<file path="src/rtl/mem_bus_pkg.sv">
// Shared definitions for the memory bus bridge and its region decoder.
//   - default address/data widths and the read-data pattern returned on error
//   - bridge state encoding (IDLE / REQ / DONE)
//   - region_decode(): address -> one-hot channel select + hit flag, with
//     priority to the lowest channel index when regions overlap
// No ports (package).
package mem_bus_pkg;

    localparam int DEF_AW = 32;
    localparam int DEF_DW = 32;

    // Upper bounds the decode function is written against; callers
    // zero-extend their narrower vectors into these widths.
    localparam int MAX_CH = 8;
    localparam int MAX_AW = 64;

    localparam logic [31:0] ERR_DATA_DEFAULT = 32'hDEAD_BEEF;

    typedef enum logic [1:0] {
        S_IDLE = 2'd0,
        S_REQ  = 2'd1,
        S_DONE = 2'd2
    } state_e;

    typedef struct packed {
        logic              hit;
        logic [MAX_CH-1:0] sel;
    } decode_t;

    // Slice i of base/mask describes channel i. Only the first nch slices
    // take part; the first matching slice wins.
    function automatic decode_t region_decode(
        input logic [MAX_AW-1:0]        addr,
        input logic [MAX_CH*MAX_AW-1:0] base,
        input logic [MAX_CH*MAX_AW-1:0] mask,
        input int                       nch
    );
        decode_t r;
        r = '0;
        for (int i = 0; i < MAX_CH; i++) begin
            if ((i < nch) && !r.hit &&
                ((addr & mask[i*MAX_AW +: MAX_AW]) == base[i*MAX_AW +: MAX_AW])) begin
                r.hit    = 1'b1;
                r.sel[i] = 1'b1;
            end
        end
        return r;
    endfunction

endpackage

</file>
<file path="src/rtl/mem_bus_bridge_if.sv">
// Slave-side bus of the memory bridge: a valid/ready request channel with
// a one-hot channel select.
//   valid  request valid              we     write strobe
//   addr   address                    wdata  write data
//   sel    one-hot channel select     ready  slave accepts/completes
//   rdata  read data, sampled when valid && ready
// Modports: master (bridge side), slave (memory/peripheral side).
interface mem_bus_bridge_if
    import mem_bus_pkg::*;
#(
    parameter int AW  = DEF_AW,
    parameter int DW  = DEF_DW,
    parameter int NCH = 2
);
    logic           valid;
    logic           we;
    logic [AW-1:0]  addr;
    logic [DW-1:0]  wdata;
    logic [NCH-1:0] sel;
    logic           ready;
    logic [DW-1:0]  rdata;

    modport master (
        output valid, we, addr, wdata, sel,
        input  ready, rdata
    );

    modport slave (
        input  valid, we, addr, wdata, sel,
        output ready, rdata
    );

endinterface

</file>
<file path="src/rtl/mem_bus_decode.sv">
// Combinational NCH-way address region decoder.
//   addr  in   AW   address to decode
//   sel   out  NCH  one-hot channel select (all zero when nothing hits)
//   hit   out  1    some channel claims the address
// Channel i hits when (addr & REGION_MASK[i]) == REGION_BASE[i]; the lowest
// matching index wins. Shared with the instruction-fetch side.
module mem_bus_decode
    import mem_bus_pkg::*;
#(
    parameter int                  AW          = DEF_AW,
    parameter int                  NCH         = 2,
    parameter logic [NCH*AW-1:0]   REGION_BASE = '0,
    parameter logic [NCH*AW-1:0]   REGION_MASK = '0
) (
    input  logic [AW-1:0]  addr,
    output logic [NCH-1:0] sel,
    output logic           hit
);

    logic [MAX_CH*MAX_AW-1:0] base_w;
    logic [MAX_CH*MAX_AW-1:0] mask_w;
    decode_t                  dec;
    logic                     unused_dec;

    // Re-pack the region tables into the fixed slice width the shared
    // decode function expects.
    always_comb begin
        base_w = '0;
        mask_w = '0;
        for (int i = 0; i < NCH; i++) begin
            base_w[i*MAX_AW +: MAX_AW] = MAX_AW'(REGION_BASE[i*AW +: AW]);
            mask_w[i*MAX_AW +: MAX_AW] = MAX_AW'(REGION_MASK[i*AW +: AW]);
        end
    end

    assign dec = region_decode(MAX_AW'(addr), base_w, mask_w, NCH);
    assign sel = dec.sel[NCH-1:0];
    assign hit = dec.hit;

    // Select bits above NCH are always zero.
    assign unused_dec = ^dec.sel;

endmodule

</file>
<file path="src/rtl/mem_bus_bridge.sv">
// Bridge from the core's zero-wait data-memory port to a valid/ready bus
// with wait states, NCH-way address decode and a request timeout.
//   clk, rst     clock, synchronous active-high reset
//   core_req     load/store active          core_we     1=store, 0=load
//   core_addr    access address             core_wdata  store data
//   core_rdata   load data (valid when core_stall=0 and core_req=1)
//   core_stall   freeze PC / register-file write
//   core_err     one-cycle pulse: access ended in error
//   bus          mem_bus_bridge_if.master (valid/we/addr/wdata/sel/ready/rdata)
// Optional build macro MEM_BUS_BRIDGE_POSTED_WRITE_EN: stores are posted
// into a single-entry buffer and retire without stalling the core.
module mem_bus_bridge
    import mem_bus_pkg::*;
#(
    parameter int                AW          = DEF_AW,
    parameter int                DW          = DEF_DW,
    parameter int                NCH         = 2,
    parameter logic [NCH*AW-1:0] REGION_BASE = {32'h0000_1000, 32'h0000_0000},
    parameter logic [NCH*AW-1:0] REGION_MASK = {32'hFFFF_F000, 32'hFFFF_F000},
    parameter int                TIMEOUT     = 16,
    parameter logic [DW-1:0]     ERR_DATA    = DW'(ERR_DATA_DEFAULT)
) (
    input  logic              clk,
    input  logic              rst,
    input  logic              core_req,
    input  logic              core_we,
    input  logic [AW-1:0]     core_addr,
    input  logic [DW-1:0]     core_wdata,
    output logic [DW-1:0]     core_rdata,
    output logic              core_stall,
    output logic              core_err,
    mem_bus_bridge_if.master  bus
);

    localparam logic [1:0] ST_IDLE = S_IDLE;
    localparam logic [1:0] ST_REQ  = S_REQ;
    localparam logic [1:0] ST_DONE = S_DONE;

    localparam int CW = (TIMEOUT > 1) ? $clog2(TIMEOUT) : 1;

    logic [1:0]     state;
    logic [AW-1:0]  addr_q;
    logic [DW-1:0]  wdata_q;
    logic           we_q;
    logic [NCH-1:0] sel_q;
    logic [DW-1:0]  rdata_q;
    logic           err_q;
    logic [CW-1:0]  cnt;

    logic [NCH-1:0] dec_sel;
    logic           dec_hit;
    logic           req_active;

`ifdef MEM_BUS_BRIDGE_POSTED_WRITE_EN
    // Set while the current transaction is a posted store that the core
    // has already retired.
    logic           posted_q;
`endif

    mem_bus_decode #(
        .AW          (AW),
        .NCH         (NCH),
        .REGION_BASE (REGION_BASE),
        .REGION_MASK (REGION_MASK)
    ) u_decode (
        .addr (core_addr),
        .sel  (dec_sel),
        .hit  (dec_hit)
    );

    always_ff @(posedge clk) begin
        if (rst) begin
            state   <= ST_IDLE;
            addr_q  <= '0;
            wdata_q <= '0;
            we_q    <= 1'b0;
            sel_q   <= '0;
            rdata_q <= '0;
            err_q   <= 1'b0;
            cnt     <= '0;
`ifdef MEM_BUS_BRIDGE_POSTED_WRITE_EN
            posted_q <= 1'b0;
`endif
        end else begin
            case (state)
                ST_IDLE: begin
                    if (core_req) begin
                        addr_q  <= core_addr;
                        wdata_q <= core_wdata;
                        we_q    <= core_we;
                        sel_q   <= dec_sel;
                        rdata_q <= '0;
                        cnt     <= '0;
                        // Unmapped addresses skip the bus entirely.
                        err_q   <= !dec_hit;
                        state   <= dec_hit ? ST_REQ : ST_DONE;
`ifdef MEM_BUS_BRIDGE_POSTED_WRITE_EN
                        posted_q <= core_we;
`endif
                    end
                end
                ST_REQ: begin
                    // A ready in the last allowed cycle still counts as success.
                    if (bus.ready) begin
                        if (!we_q) begin
                            rdata_q <= bus.rdata;
                        end
                        cnt   <= '0;
                        state <= ST_DONE;
                    end else if (cnt == CW'(TIMEOUT - 1)) begin
                        err_q <= 1'b1;
                        cnt   <= '0;
                        state <= ST_DONE;
                    end else begin
                        cnt <= cnt + 1'b1;
                    end
                end
                ST_DONE: begin
                    state <= ST_IDLE;
                end
                default: begin
                    state <= ST_IDLE;
                end
            endcase
        end
    end

    assign req_active = (state == ST_REQ);

    assign bus.valid = req_active;
    assign bus.sel   = req_active ? sel_q : '0;
    assign bus.we    = req_active & we_q;
    assign bus.addr  = addr_q;
    assign bus.wdata = wdata_q;

    always_comb begin
        core_stall = 1'b0;
        core_rdata = '0;
        core_err   = 1'b0;
        case (state)
            ST_IDLE: core_stall = core_req;
            ST_REQ:  core_stall = 1'b1;
            ST_DONE: begin
                core_rdata = err_q ? ERR_DATA : rdata_q;
                core_err   = err_q;
            end
            default: core_stall = 1'b0;
        endcase
`ifdef MEM_BUS_BRIDGE_POSTED_WRITE_EN
        // Stores retire immediately; anything arriving while a posted
        // store drains waits, which keeps reads behind earlier writes.
        if (state == ST_IDLE) begin
            core_stall = core_req & ~core_we;
        end else if (posted_q) begin
            core_stall = core_req;
            core_rdata = '0;
        end
`endif
    end

endmodule

</file>
<file path="src/flat_wrapper.sv">
// flat-port wrapper written by rule: the top's interface ports become plain ports
module mem_bus_bridge_flat import mem_bus_pkg::*;
#(
    parameter int                AW          = DEF_AW,
    parameter int                DW          = DEF_DW,
    parameter int                NCH         = 2,
    parameter logic [NCH*AW-1:0] REGION_BASE = {32'h0000_1000, 32'h0000_0000},
    parameter logic [NCH*AW-1:0] REGION_MASK = {32'hFFFF_F000, 32'hFFFF_F000},
    parameter int                TIMEOUT     = 16,
    parameter logic [DW-1:0]     ERR_DATA    = DW'(ERR_DATA_DEFAULT)
)
  (clk, rst, core_req, core_we, core_addr, core_wdata, core_rdata, core_stall, core_err, bus_valid, bus_we, bus_addr, bus_wdata, bus_sel, bus_ready, bus_rdata);
  mem_bus_bridge_if #(.AW(AW), .DW(DW), .NCH(NCH)) bus_i ();
  input  logic clk;
  input  logic rst;
  input  logic core_req;
  input  logic core_we;
  input  logic [AW-1:0] core_addr;
  input  logic [DW-1:0] core_wdata;
  output logic [DW-1:0] core_rdata;
  output logic core_stall;
  output logic core_err;
  output wire logic [$bits(bus_i.valid)-1:0] bus_valid;
  output wire logic [$bits(bus_i.we)-1:0] bus_we;
  output wire logic [$bits(bus_i.addr)-1:0] bus_addr;
  output wire logic [$bits(bus_i.wdata)-1:0] bus_wdata;
  output wire logic [$bits(bus_i.sel)-1:0] bus_sel;
  input wire logic [$bits(bus_i.ready)-1:0] bus_ready;
  input wire logic [$bits(bus_i.rdata)-1:0] bus_rdata;
  assign bus_valid = bus_i.valid;
  assign bus_we = bus_i.we;
  assign bus_addr = bus_i.addr;
  assign bus_wdata = bus_i.wdata;
  assign bus_sel = bus_i.sel;
  assign bus_i.ready = bus_ready;
  assign bus_i.rdata = bus_rdata;
  mem_bus_bridge #(.AW(AW), .DW(DW), .NCH(NCH), .REGION_BASE(REGION_BASE), .REGION_MASK(REGION_MASK), .TIMEOUT(TIMEOUT), .ERR_DATA(ERR_DATA)) u_core (.clk(clk), .rst(rst), .core_req(core_req), .core_we(core_we), .core_addr(core_addr), .core_wdata(core_wdata), .core_rdata(core_rdata), .core_stall(core_stall), .core_err(core_err), .bus(bus_i));
endmodule
</file>
<file path="config.mk">
export PLATFORM = asap7
export DESIGN_NAME = mem_bus_bridge_flat
export DESIGN_NICKNAME = d
export VERILOG_FILES = /design/src/rtl/mem_bus_pkg.sv /design/src/rtl/mem_bus_bridge_if.sv /design/src/rtl/mem_bus_decode.sv /design/src/rtl/mem_bus_bridge.sv /design/src/flat_wrapper.sv
export SDC_FILE = /design/constraint.sdc
export NUM_CORES = 1
export LEC_CHECK = 0
export BUFFER_PORTS_ARGS = -buffer_cell BUFx2_ASAP7_75t_R
export CAP_MARGIN = 20
export CELL_PAD_IN_SITES_DETAIL_PLACEMENT = 1
export CELL_PAD_IN_SITES_GLOBAL_PLACEMENT = 1
export CORE_AREA = 1 1 14.1 14.3
export CORNER = TC
export DETAILED_ROUTE_END_ITERATION = 12
export DIE_AREA = 0 0 15.1 15.3
export GPL_TIMING_DRIVEN = 0
export PLACE_DENSITY_LB_ADDON = 0.1
export SLEW_MARGIN = 20
export SYNTH_ARGS = -nofsm -noshare
export SYNTH_HDL_FRONTEND = slang
export SYNTH_SLANG_ARGS = --single-unit
</file>
<file path="constraint.sdc">
# times in ps, capacitances in fF
create_clock -name clk -period 690 [get_ports clk]
set_input_delay 34.5 -clock clk [delete_from_list [all_inputs] [get_ports clk]]
set_output_delay 34.5 -clock clk [all_outputs]
set_load 2 [all_outputs]
</file>
==> impl_metrics.py, run 1 <==
metrics = {
    "floorplan": {
        "die-area_um2": 231,
        "io_pins": 203,
        "die_x_um": 15.1,
        "initial_core_util_pct": 40.4,
        "core_um2": 169,
        "die_height_um": 15.3,
        "row_count": 48,
    },
    "yosys": {
        "syn_area_um2": 68.4,
        "synth.distinct_cells": 26,
        "async_reset_ff_share_pct": 0,
        "synthCells": 528,
        "yosysSeqAreaShare_pct": 45.2,
        "syn-num-nets": 629,
        "dominantRegCellSynth": "DFFHQNx1",
        "synth_warnings": 1,
        "ys_top_cells_by_area": "DFFHQNx1, OA211x2, OR2x2, NOR2x1, OA21x2",
        "yosys.area.top_type": "DFFHQNx1",
        "synth.ff_latch_count": 106,
        "syn_area_per_cell_um2": 0.130,
        "synth_top_area_share_pct": 45.2,
    },
    "power_and_ir_drop": {
        "powerDensity_nw_per_um2": 4260,
        "leakagePower_nw": 82.9,
        "vdd_ir_drop_max_mv": 1.15,
        "power.total_mw": 0.376,
    },
    "finish": {
        "drive_above_1_share_pct": 61.8,
        "syn_to_final_growth_pct": 28.9,
        "fin_nets": 846,
        "fillCellCount": 1240,
        "seqCellArea_um2": 30.9,
        "stdcell_count": 845,
        "mostFrequentLayoutCell": "BUFx2",
        "mostFrequentLayoutCells": "BUFx2, DFFHQNx1, INVx1",
        "multi_input_comb_area_um2": 30.5,
        "stdcell_area_um2": 88.2,
        "antennaDiodeCount": 0,
    },
    "drt": {
        "wl_um": 1690,
        "drc": 0,
        "wl_per_cell_um": 2.00,
        "routed_via_density": 6.22,
        "drtIter0Drc": 53,
        "drtAntennaViolNets": 0,
        "num_vias": 5258,
        "firstDrtPassIters": 3,
    },
    "run_status": {
        "status": "completed",
    },
    "sta": {
        "finalMaxSlewViolations": 0,
        "relSlewSlack_pct": 77.8,
        "hold_violations": 0,
        "fmax_mhz": 2750,
        "tns_ps": 0,
        "worst_pin_slew_ps": 71.2,
        "fin_skew_ps": 3.80,
        "setup_viol": 0,
        "rsz0062_at_grt": "no",
        "min_period_ps": 363,
        "min_period_over_period_pct": 52.6,
    },
    "critical_path": {
        "cp.arrival_ps": 328,
        "endpoint_kind": "output port",
        "start_kind": "register",
        "worstSetupPathType": "register to output port",
        "cp.required_ps": 656,
        "crit_fanout": 10,
    },
    "place": {
        "place_area_um2": 85.8,
        "placed_cells": 825,
        "portBuffers": 201,
        "dp_hpwl_um": 1340,
        "gp_congestion": 0.542,
    },
    "clocking": {
        "path_clk_slew_ps": 29,
        "holdBufCountCts": 5,
        "clkLatencyLatePin_ps": 66,
        "numCtsBuffers": 9,
        "clkSinkCount": 106,
        "cts.htree.levels": 3,
        "cts_resized": 0,
        "clock_path_buffers": 2,
        "cts_tree": "built",
        "cts-root-buf": "BUFx4",
        "cts_post_setup_buffers_inserted": 0,
    },
    "global_routing": {
        "grt_first_pass_wirelength_um": 2660,
        "grt_max_degree": 17,
        "grt_overflow": 0,
        "grt_pass1_vias": 5493,
        "track_usage_pct": 9.03,
    },
    "flow_run": {
        "cap_violations": 0,
    },
    "hold_path": {
        "hp-class": "input port to register",
    },
}
[cells in the mapped netlist, types with 2 or more instances]
cell,number
DFFHQNx1,106
INVx1,76
OR2x2,66
OA211x2,65
NOR2x1,43
AND2x2,36
OA21x2,33
BUFx2,31
AOI21x1,27
OR4x1,7
AND3x1,6
NAND2x1,6
OR3x1,4
AO21x1,3
BUFx4f,3
OR5x1,3
AO32x1,2
BUFx12f,2
BUFx6f,2
[per-stage QoR]
stage	util [%]	worst slack [ps]	hold slack (ps)
after detailed placement	50.7	402	57.8
after CTS	52.1	324	1.06
after global routing	52.1	309	0.0133
after global placement	50.7	405	56.1
final	52.1	327	4.60
after floorplan	-	444	53.9
[area by class of cell]
| class | instances | area share (%) |
|---|---|---|
| Clock inverter | 2 | 0.198 |
| Buffer | 39 | 3.99 |
| Tap cell | 96 | 3.18 |
| Clock buffer | 13 | 2.03 |
| Multi-Input combinational cell | 306 | 34.6 |
| Inverter | 77 | 3.87 |
| Sequential cell | 106 | 35.1 |
| Timing Repair Buffer | 206 | 17.0 |
[cells by family (layout without fill, tap and decap cells)]
family	after synthesis	in the layout	synth area share, %
buffers and inverters	116	337	10.1
AOI/OAI and AO/OA	132	132	22.0
and+or+nand+nor	174	174	22.7
DFF	106	106	45.2
[where the power goes]
part           switching [mW]  total [mW]  leakage, nW  internal, mW
Clock                  0.0601       0.111         2.58        0.0509
Sequential            0.00271       0.193         23.7         0.191
Combinational          0.0349      0.0712         56.6        0.0362
Total                  0.0977       0.376         82.9         0.278
[final timing paths]
path	from	end	slack [ps]	depth (start not counted)
worst max-delay path	u_core.state[1]$_SDFFE_PP0P_	core_rdata[0]	327	5
worst min-delay path	core_req	u_core.state[1]$_SDFFE_PP0P_	5	4
worst max register to register	u_core.state[1]$_SDFFE_PP0P_	u_core.bus.wdata[7]$_SDFFE_PP0P_	416	6
worst min register to register	u_core.cnt[3]$_SDFFE_PP0P_	u_core.cnt[3]$_SDFFE_PP0P_	57	1
[routing by layer]
layer | up-vias | GRT usage, % | wire length [µm]
M1 | 2145 | - | -
M2 | 2727 | 18.6 | 650
M3 | 273 | 17.5 | 765
M4 | 113 | 4.14 | 161
M5 | 0 | 4.13 | 112
M6 | 0 | 0 | 0
M7 | - | 0 | 0
[registers in the layout, indices dropped and copies added, names as in the netlist]
register          flops
u_core.state          2
u_core.bus.addr      32
u_core.bus.wdata     32
u_core.sel_q          2
u_core.rdata_q       32
u_core.we_q           1
u_core.cnt            4
u_core.err_q          1
[critical path, cell delays in order, from the launching register on]
cell	delay, ps
DFFHQNx1	78
INVx1	33
NAND2x1	48
BUFx2	56
AOI21x1	18
BUFx2	26
(Power assumes the default switching activity.)
==> inputs of run 2 (changes only) <==
CORE_AREA = 1 1 15.3 15.5   (was 1 1 14.1 14.3)
DIE_AREA = 0 0 16.3 16.5   (was 0 0 15.1 15.3)
clock period = 320 ps   (was 690 ps; I/O delays follow)
==> impl_metrics.py, run 2 (synthesis gave the netlist of run 1 again) <==
metrics = {
    "run_status": {
        "status": "completed",
    },
    "critical_path": {
        "worstSetupPathType": "register to output port",
        "rr_worst_depth": 5,
        "cp.arrival_ps": 280,
        "cp.required_ps": 304,
        "start_kind": "register",
        "crit_fanout": 8,
        "endpoint_kind": "output port",
    },
    "finish": {
        "mostFrequentLayoutCell": "BUFx2",
        "antennaDiodeCount": 0,
        "stdcell_count": 981,
        "mostFrequentLayoutCells": "BUFx2, DFFHQNx1, INVx1",
        "drive_above_1_share_pct": 67.4,
        "fin_nets": 971,
        "syn_to_final_growth_pct": 43.0,
    },
    "hold_path": {
        "hp-class": "input port to register",
        "holdPathStages": 5,
    },
    "sta": {
        "min_period_over_period_pct": 92.5,
        "setup_viol": 0,
        "min_period_ps": 296,
        "fin_skew_ps": 5.00,
        "finalMaxSlewViolations": 0,
        "fmax_mhz": 3380,
        "worst_pin_slew_ps": 63.6,
        "tns_ps": 0,
        "hold_violations": 0,
        "rsz0062_at_grt": "no",
        "relSlewSlack_pct": 80.1,
    },
    "floorplan": {
        "initial_core_util_pct": 33.5,
        "io_pins": 203,
        "die_height_um": 16.5,
        "core_um2": 204,
        "die_x_um": 16.3,
        "die-area_um2": 269,
        "row_count": 53,
    },
    "clocking": {
        "clkSinkCount": 106,
        "numCtsBuffers": 9,
        "cts.htree.levels": 3,
        "path_clk_slew_ps": 32,
        "clkLatencyLatePin_ps": 67,
        "clock_path_buffers": 2,
        "cts_tree": "built",
        "cts-root-buf": "BUFx4",
    },
    "power_and_ir_drop": {
        "vdd_ir_drop_max_mv": 3.10,
        "powerDensity_nw_per_um2": 8340,
        "power.total_mw": 0.816,
        "leakagePower_nw": 91.3,
    },
    "global_routing": {
        "grt_first_pass_wirelength_um": 2900,
        "grt_max_degree": 19,
        "grt_overflow": 0,
        "grt_pass1_vias": 5984,
        "track_usage_pct": 8.41,
    },
    "flow_run": {
        "cap_violations": 0,
    },
    "place": {
        "portBuffers": 201,
        "placed_cells": 835,
        "gp_congestion": 0.542,
        "dp_hpwl_um": 1360,
    },
    "drt": {
        "drtAntennaViolNets": 0,
        "wl_um": 1890,
        "wl_per_cell_um": 1.92,
        "drc": 0,
        "firstDrtPassIters": 3,
        "num_vias": 5819,
        "routed_via_density": 5.93,
        "drtIter0Drc": 91,
    },
}
==> run 2: what timing repair did <==
action	4_1_cts	5_1_grt
endpoints found under the hold margin	104	17
setup buffers	1	0
setup endpoints to repair	20	0
resized for setup	3	0
hold buffers	112	17
==> run 2: power by group <==
group | internal [mW] | total (mW) | leakage (nW) | switching (mW)
Clock | 0.0756 | 0.219 | 2.06 | 0.143
Sequential | 0.411 | 0.416 | 23.7 | 0.00553
Combinational | 0.0974 | 0.180 | 65.5 | 0.0830
==> run 2: final cells by class <==
type                       instances  area, µm²
clock inverter                     6      0.991
fill                            1485        106
timing repair buffer             331       24.1
tap                              106       3.09
clock buffer                      10       1.12
buffer                            39       3.54
multi-input combinational        306       30.6
inverter                          77       3.41
sequential                       106       30.9
==> run 2: critical path: stages, from the launching register on <==
cell and delay, ps:
DFFHQNx1 54, BUFx2 36, INVx1 17, OR3x1 29, BUFx2 36, NOR2x1 16, BUFx2 24
==> run 2: per-layer routing <==
metal / GRT usage, % / vias up / wire, µm
M1: - / 2396 / -
M5: 3.22 / 0 / 121
M6: 0 / 0 / 0
M3: 16.7 / 315 / 866
M4: 3.80 / 119 / 174
M2: 17.5 / 2989 / 725
M7: 0 / - / 0
==> run 2: metrics by stage <==
stage                     setup WS [ps]  cell area, µm²  utilization, %  hold WS (ps)
final                              24.0            97.8            47.9          2.44
after global routing               5.80            97.8            47.9       0.00785
after CTS                          17.0            96.6            47.3        0.0584
after detailed placement           50.3            86.1            42.2          42.1
after global placement             50.0            86.1            42.2          41.7
after floorplan                    74.3            68.4               -          35.4
==> run 2: path summary, 6_finish.rpt <==
kind	startpoint	to	slack, ps
worst min register to register	u_core.cnt[3]$_SDFFE_PP0P_	u_core.cnt[3]$_SDFFE_PP0P_	57
worst max register to register	u_core.state[1]$_SDFFE_PP0P_	u_core.bus.wdata[4]$_SDFFE_PP0P_	61
worst min-delay path	core_addr[12]	u_core.sel_q[1]$_SDFFE_PP0P_	2
worst max-delay path	u_core.err_q$_SDFFE_PP0P_	core_rdata[14]	24
==> inputs of run 3 (changes only) <==
BUFFER_PORTS_ARGS = -buffer_cell BUFx4_ASAP7_75t_R   (was -buffer_cell BUFx2_ASAP7_75t_R)
==> impl_metrics.py, run 3 (synthesis gave the netlist of run 1 again) <==
metrics = {
    "floorplan": {
        "die-area_um2": 269,
        "die_x_um": 16.3,
        "initial_core_util_pct": 33.5,
        "core_um2": 204,
        "row_count": 53,
        "die_height_um": 16.5,
        "io_pins": 203,
    },
    "finish": {
        "antennaDiodeCount": 0,
        "syn_to_final_growth_pct": 42.8,
        "stdcell_count": 898,
        "drive_above_1_share_pct": 64.0,
        "stdcell_area_um2": 97.7,
        "mostFrequentLayoutCells": "BUFx4, DFFHQNx1, INVx1",
        "finish.utilization_pct": 47.9,
        "fin_nets": 888,
        "mostFrequentLayoutCell": "BUFx4",
    },
    "place": {
        "placed_cells": 835,
        "portBuffers": 201,
        "gp_congestion": 0.548,
        "dp_slack_ps": 43.5,
        "place_area_um2": 92.0,
        "dp_hpwl_um": 1380,
    },
    "critical_path": {
        "crit_fanout": 10,
        "setup.worst_path.start": "u_core.state[1]$_SDFFE_PP0P_",
        "start_kind": "register",
        "endpoint_kind": "output port",
        "cp-endpoint": "core_rdata[26]",
        "cp.required_ps": 304,
        "regToRegEndpoint": "u_core.sel_q[1]$_SDFFE_PP0P_",
        "cp.arrival_ps": 282,
        "worstSetupPathType": "register to output port",
        "ff2ff_setup_slack_ps": 58,
        "rr_worst_depth": 7,
        "reg2reg_from": "u_core.state[0]$_SDFFE_PP0P_",
    },
    "sta": {
        "tns_ps": 0,
        "min_period_over_period_pct": 93.1,
        "hold_violations": 0,
        "fin_ws_ps": 22.0,
        "setup_viol": 0,
        "hold_ws_ps": 5.27,
        "rsz0062_at_grt": "no",
        "fmax_mhz": 3360,
        "fin_skew_ps": 3.98,
        "worst_pin_slew_ps": 64.0,
        "finalMaxSlewViolations": 0,
        "relSlewSlack_pct": 80.0,
        "min_period_ps": 298,
    },
    "power_and_ir_drop": {
        "pwr-share-seq_pct": 48.4,
        "internal_power_mw": 0.638,
        "power.total_mw": 0.860,
        "switching_share_pct": 25.8,
        "switchingPower_mw": 0.222,
        "leakagePower_nw": 99.1,
        "clkPwrFrac_pct": 29.6,
        "comb_power_share_pct": 21.9,
        "powerDensity_nw_per_um2": 8800,
        "vdd_ir_drop_max_mv": 3.24,
    },
    "drt": {
        "m2_length_um": 680,
        "wl_um": 1810,
        "wl_m3_um": 827,
        "routed-wl-m4_um": 182,
        "wl_per_cell_um": 2.01,
        "routed_via_density": 6.12,
        "drtAntennaViolNets": 0,
        "drc": 0,
        "firstDrtPassIters": 3,
        "drtIter0Drc": 83,
        "num_vias": 5500,
    },
    "global_routing": {
        "grt_max_degree": 18,
        "grt_first_pass_wirelength_um": 2820,
        "grt_pass1_vias": 5848,
        "grt_overflow": 0,
        "track_usage_pct": 8.22,
    },
    "hold_path": {
        "hp-class": "input port to register",
        "min-delay-start": "core_addr[27]",
    },
    "clocking": {
        "cts.htree.levels": 3,
        "path_clk_slew_ps": 31,
        "cts-root-buf": "BUFx4",
        "clkSinkCount": 106,
        "numCtsBuffers": 9,
        "cts_tree": "built",
        "clkLatencyLatePin_ps": 67,
        "clock_path_buffers": 2,
    },
    "run_status": {
        "status": "completed",
    },
    "flow_run": {
        "cap_violations": 0,
    },
}
[run 3: cell types whose count changed in the layout (fill, tap and decap cells not counted), sizes merged]
cell / before / now
CKINVDC: 2 / 0
INV: 81 / 80
BUF: 380 / 300
[run 3: metal layers]
metal  share of wire, %  GRT usage [%]
M7                    0              0
M6                    0              0
M5                  6.4           3.45
M4                   10           3.84
M3                   46           16.4
M2                   38           16.5
[run 3: area by class of cell]
type / instances / area [µm²]
Fill cell: 1394 / 106
Sequential cell: 106 / 30.9
Multi-Input combinational cell: 306 / 30.6
Timing Repair Buffer: 248 / 24.0
Buffer: 39 / 3.56
Inverter: 77 / 3.41
Tap cell: 106 / 3.09
Clock buffer: 13 / 1.84
Clock inverter: 3 / 0.306
[run 3: power by group through the flow]
stage / combinational (mW) / clock (mW) / sequential (mW)
6_report: 0.189 / 0.255 / 0.416
5_1_grt: 0.198 / 0.270 / 0.417
4_1_cts: 0.191 / 0.259 / 0.417
3_5_place_dp: 0.180 / 0 / 0.434
3_3_place_gp: 0.179 / 0 / 0.434
2_1_floorplan: 0.0963 / 0 / 0.433
[run 3: worst min path at each step]
stage                                   endpoint  slack [ps]  cells after the start
3_3_place_gp        u_core.state[0]$_SDFFE_PP0P_          42                      2
2_1_floorplan  u_core.bus.wdata[16]$_SDFFE_PP0P_          35                      1
5_1_grt        u_core.bus.wdata[27]$_SDFFE_PP0P_        0.08                      3
6_report            u_core.state[0]$_SDFFE_PP0P_           5                      4
3_5_place_dp        u_core.sel_q[1]$_SDFFE_PP0P_          43                      2
4_1_cts             u_core.state[0]$_SDFFE_PP0P_           3                      4
[run 3: repair_timing]
action / CTS / global route
endpoints found under the setup margin: 20 / 1
endpoints found under the hold margin: 41 / 2
gates resized for setup: 3 / 1
setup buffers: 1 / 0
hold buffers: 44 / 2
[run 3: critical path, cell delays in order (launching register included)]
cell,delay [ps]
DFFHQNx1,60
INVx1,28
NAND2x2,35
BUFx3,41
AOI21x1,16
BUFx4,31
